--- src/rtl/control_sequencer.sv ---
// Moore control sequencer for a simple load/store CPU.
// It fetches through T0..T2 (with memory wait) and executes ALU, immediate, unary, nop and halt instructions.
module control_sequencer (
  input  logic        Clock,
  input  logic        clear,
  input  logic [31:0] IR,
  input  logic        Mem_ready,
  output logic        PCout,
  output logic        PCin,
  output logic        IncPC,
  output logic        MARin,
  output logic        MDRin,
  output logic        MDRout,
  output logic        Read,
  output logic        IRin,
  output logic        Yin,
  output logic        Zin,
  output logic        Zlowout,
  output logic        Cout,
  output logic        Gra,
  output logic        Grb,
  output logic        Grc,
  output logic        Rin,
  output logic        Rout,
  output logic [3:0]  operation,
  output logic        Run,
  output logic [3:0]  state
);

  typedef enum logic [3:0] {
    StRst  = 4'd0,
    StT0   = 4'd1,
    StT1   = 4'd2,
    StWait = 4'd3,
    StT2   = 4'd4,
    StT3   = 4'd5,
    StT4   = 4'd6,
    StT5   = 4'd7,
    StHalt = 4'd8
  } state_e;

  state_e state_q, state_d;

  logic [4:0] opcode;
  logic       is_3reg, is_imm, is_unary, is_halt;
  logic [3:0] alu_op;
  logic       unused_ir;

  assign opcode    = IR[31:27];
  assign unused_ir = ^IR[26:0];
  assign is_3reg   = (opcode[4:3] == 2'b00);
  assign is_imm    = (opcode == 5'b01000) || (opcode == 5'b01001) || (opcode == 5'b01010);
  assign is_unary  = (opcode == 5'b01011) || (opcode == 5'b01100);
  assign is_halt   = (opcode == 5'b01110);

  always_comb begin
    alu_op = 4'b0000;
    if (is_3reg) begin
      alu_op = opcode[3:0];
    end else begin
      case (opcode)
        5'b01001: alu_op = 4'b0010;
        5'b01010: alu_op = 4'b0011;
        5'b01011: alu_op = 4'b1011;
        5'b01100: alu_op = 4'b1100;
        default:  alu_op = 4'b0000;
      endcase
    end
  end

  always_ff @(posedge Clock or negedge clear) begin
    if (!clear) begin
      state_q <= StRst;
    end else begin
      state_q <= state_d;
    end
  end

  assign state = state_q;

  always_comb begin
    state_d   = state_q;
    PCout     = 1'b0;
    PCin      = 1'b0;
    IncPC     = 1'b0;
    MARin     = 1'b0;
    MDRin     = 1'b0;
    MDRout    = 1'b0;
    Read      = 1'b0;
    IRin      = 1'b0;
    Yin       = 1'b0;
    Zin       = 1'b0;
    Zlowout   = 1'b0;
    Cout      = 1'b0;
    Gra       = 1'b0;
    Grb       = 1'b0;
    Grc       = 1'b0;
    Rin       = 1'b0;
    Rout      = 1'b0;
    operation = 4'b0000;
    Run       = (state_q != StRst) && (state_q != StHalt);

    case (state_q)
      StRst: state_d = StT0;
      StT0: begin
        PCout   = 1'b1;
        MARin   = 1'b1;
        IncPC   = 1'b1;
        Zin     = 1'b1;
        state_d = StT1;
      end
      StT1: begin
        Zlowout = 1'b1;
        PCin    = 1'b1;
        Read    = 1'b1;
        MDRin   = 1'b1;
        state_d = Mem_ready ? StT2 : StWait;
      end
      // PC was already loaded in T1, so WAIT only keeps the memory read going.
      StWait: begin
        Read  = 1'b1;
        MDRin = 1'b1;
        if (Mem_ready) state_d = StT2;
      end
      StT2: begin
        MDRout  = 1'b1;
        IRin    = 1'b1;
        state_d = StT3;
      end
      StT3: begin
        if (is_3reg || is_imm) begin
          Grb     = 1'b1;
          Rout    = 1'b1;
          Yin     = 1'b1;
          state_d = StT4;
        end else if (is_unary) begin
          Grb       = 1'b1;
          Rout      = 1'b1;
          Zin       = 1'b1;
          operation = alu_op;
          state_d   = StT4;
        end else if (is_halt) begin
          state_d = StHalt;
        end else begin
          state_d = StT0;
        end
      end
      StT4: begin
        if (is_unary) begin
          Zlowout = 1'b1;
          Gra     = 1'b1;
          Rin     = 1'b1;
          state_d = StT0;
        end else if (is_3reg) begin
          Grc       = 1'b1;
          Rout      = 1'b1;
          Zin       = 1'b1;
          operation = alu_op;
          state_d   = StT5;
        end else if (is_imm) begin
          Cout      = 1'b1;
          Zin       = 1'b1;
          operation = alu_op;
          state_d   = StT5;
        end else begin
          state_d = StT0;
        end
      end
      StT5: begin
        Zlowout = 1'b1;
        Gra     = 1'b1;
        Rin     = 1'b1;
        state_d = StT0;
      end
      StHalt: state_d = StHalt;
      default: state_d = StRst;
    endcase
  end

endmodule
--- config.mk ---
export PLATFORM = ihp-sg13g2
export DESIGN_NAME = control_sequencer
export DESIGN_NICKNAME = d
export VERILOG_FILES = /design/src/rtl/control_sequencer.sv
export SDC_FILE = /design/constraint.sdc
export NUM_CORES = 1
export LEC_CHECK = 0
export ABC_AREA = 1
export BUFFER_PORTS_ARGS = -buffer_cell sg13g2_buf_2
export CAP_MARGIN = 25
export CORE_AREA = 17 17 80 83
export CTS_BUF_LIST = sg13g2_buf_4 sg13g2_buf_8
export CTS_CLUSTER_SIZE = 8
export DETAILED_ROUTE_END_ITERATION = 12
export DIE_AREA = 0 0 97 100
export SLEW_MARGIN = 15
export SYNTH_ARGS = -nofsm -noshare
export SYNTH_HDL_FRONTEND = slang
export SYNTH_SLANG_ARGS = --single-unit
--- constraint.sdc ---
create_clock -name Clock -period 0.9 [get_ports Clock]
set_clock_uncertainty 0.05 [all_clocks]
set_input_delay 0.18 -clock Clock [delete_from_list [all_inputs] [get_ports Clock]]
set_output_delay 0.18 -clock Clock [all_outputs]
set_load 0.02 [all_outputs]
==> flow_summary.json <==
{
  "overflow": 0,
  "power.leakage_nw": 138,
  "crit_required_ns": 0.67,
  "gp_congestion": 0.560,
  "whs_ns": 0.174,
  "numPortBuffers": 33,
  "numCtsBuffers": 3,
  "vias": 793,
  "fmax_mhz": 790,
  "outcome": "complete, but fails checks",
  "relSlewSlack_pct": 93.6,
  "grt_pass1_wl_um": 5260,
  "worstPathArrival_ns": 1.04,
  "drt_pre_antenna_iters": 4,
  "clock_latency_ns": 0.16,
  "tap_cells": 0,
  "synth_compound_area_share_pct": 5.38,
  "die_w_um": 97,
  "hold_violations": 0,
  "synth_xor_area_share_pct": 0,
  "drtIter0Drc": 51,
  "maxCapViolations": 0,
  "wirelength_um": 3190,
  "via_per_inst": 4.78,
  "failed_checks": "negative setup slack",
  "area_growth_pct": 125,
  "cts_max_level": 1,
  "start_util_pct": 22.4,
  "finalSetupViolations": 26,
  "finalPower_mw": 2.20,
  "syn_area_per_cell_um2": 10.3,
  "final_layout_size_suffix_gt1_share_pct": 51.2,
  "period_share_pct": 141,
  "finalCriticalPeriod_ns": 1.27,
  "floorplan.rows": 16,
  "synthesis.area_um2": 844,
  "grt_pass1_vias": 832,
  "yosysWarningCount": 1,
  "synth_mux_area_share_pct": 0,
  "grt_max_degree": 7,
  "rsz0062_at_grt": "yes",
  "setup.worst_path.class": "register to output pin",
  "cp-end-kind": "output pin",
  "io_pins": 61,
  "critPathMaxFanout": 6,
  "ant_nets": 0,
  "die_area_um2": 9700,
  "netlist_instances": 82,
  "antenna_cells": 0,
  "antenna_found_initial": 0,
  "power_density_nw_per_um2": 1160,
  "synth_seq_area_share_pct": 23.2,
  "die_y_um": 100,
  "drv_fanout": 0,
  "cp-start-kind": "register",
  "cts_buffer_depth": 2,
  "irDropWorstVdd_mv": 5.98,
  "cts_sinks": 4,
  "drc": 0,
  "final_core_util_pct": 50.3,
  "dpl.hpwl_um": 2310,
  "routedWlPerCell_um": 19.2,
  "synthSimpleGateAreaFrac_pct": 53.3,
  "path_clk_slew_ns": 0.03,
  "mostFrequentLayoutCells": "45 x buf_1, 24 x buf_2, 17 x buf_8",
  "synth_comb_area_leader": "simple AND/OR/NAND/NOR gates",
  "worst_slack_ns": -0.367,
  "stdcell_count": 166,
  "core_area_um2": 3770,
  "root_buffer": "buf_4",
  "largest_register_ffs": 4,
  "syn_nets": 117,
  "drv_slew": 0,
  "nets": 203,
  "worstMarginPinSlew_ns": 0.161,
  "ys_types": 20,
  "tritoncts": "done",
  "dp.cells": 144,
  "worstHoldPathType": "input pin to asynchronous set/reset pin",
  "gr-usage-all-layers_pct": 4.98,
  "mostFrequentLayoutCell": "buf_1",
  "synth_seq_cells": 4
}
[worst max-delay path: stages (launching register included)]
cell      delay [ns]
dfrbpq_2        0.20
inv_4           0.03
nand3_1         0.11
nor2_2          0.09
inv_2           0.05
nor2_2          0.14
nand2_1         0.08
nand3b_1        0.06
buf_2           0.11
[report_power, final]
group	switching (mW)	total [mW]	internal, mW
clock network	0.0513	0.172	0.121
registers	0.0370	0.384	0.347
logic	0.748	1.65	0.898
total	0.836	2.20	1.37
[final cells by class]
cell class                      instances  area, µm²
Clock buffer                            3       43.5
Fill cell                             227       1870
Inverter                               19        163
Multi-Input combinational cell         54        544
Sequential cell                         4        203
Timing Repair Buffer                   86        945
[cells by family after synthesis]
family	count (synthesis)
DFF	4
and+or+nand+nor	49
buffers and inverters	24
AOI/OAI and AO/OA	5
[path summary, 6_finish.rpt]
check | startpoint | end | slack [ns] | cells past startpoint
max | state[3] | operation[0] | -0.37 | 8
min | clear | state[3] | 0.17 | 1
max reg2reg | state[1] | state[0] | -0.26 | 12
min reg2reg | state[3] | state[3] | 0.38 | 3
max in group asynchronous | clear | state[2] | 0.60 | 1
min in group Clock | Mem_ready | state[0] | 0.22 | 4
[routing by layer]
| layer | vias up | global-route usage, % | wire [µm] |
|---|---|---|---|
| Metal5 | - | 0 | 0 |
| Metal4 | 0 | 0.160 | 69 |
| Metal3 | 17 | 6.84 | 1300 |
| Metal2 | 352 | 14.1 | 1820 |
| Metal1 | 424 | - | - |
[cell usage after synthesis (all sizes together)]
| master | n | area (µm²) |
|---|---|---|
| nand2 | 13 | 105 |
| buf | 5 | 36.3 |
| nand2b | 5 | 45.4 |
| nor2 | 10 | 83.5 |
| a21oi | 1 | 9.07 |
| nand3b | 1 | 12.7 |
| and2 | 1 | 9.07 |
| nor2b | 3 | 34.5 |
| nor3 | 4 | 36.3 |
| o21ai | 4 | 36.3 |
| nand4 | 1 | 10.9 |
| nand3 | 10 | 90.7 |
| dfrbpq | 4 | 196 |
| nor4 | 1 | 21.8 |
| inv | 19 | 116 |
[what timing repair did]
item | 4_1_cts | 5_1_grt
setup buffers | 32 | 6
pin swaps | 8 | 3
gates resized for setup | 25 | 12
setup endpoints to repair | 25 | 27
cloned | 0 | 0
hold buffers | 0 | 0
[per-stage QoR]
step / setup TNS [ns] / area [µm²] / setup slack [ns]
6_report: -6.45 / 1900 / -0.367
5_1_grt: -8.11 / 1900 / -0.434
4_1_cts: -5.44 / 1820 / -0.329
3_5_place_dp: -2.44 / 1430 / -0.188
3_3_place_gp: -2.09 / 1430 / -0.166
2_1_floorplan: -1.21 / 933 / -0.163
(Power assumes the default switching activity.)
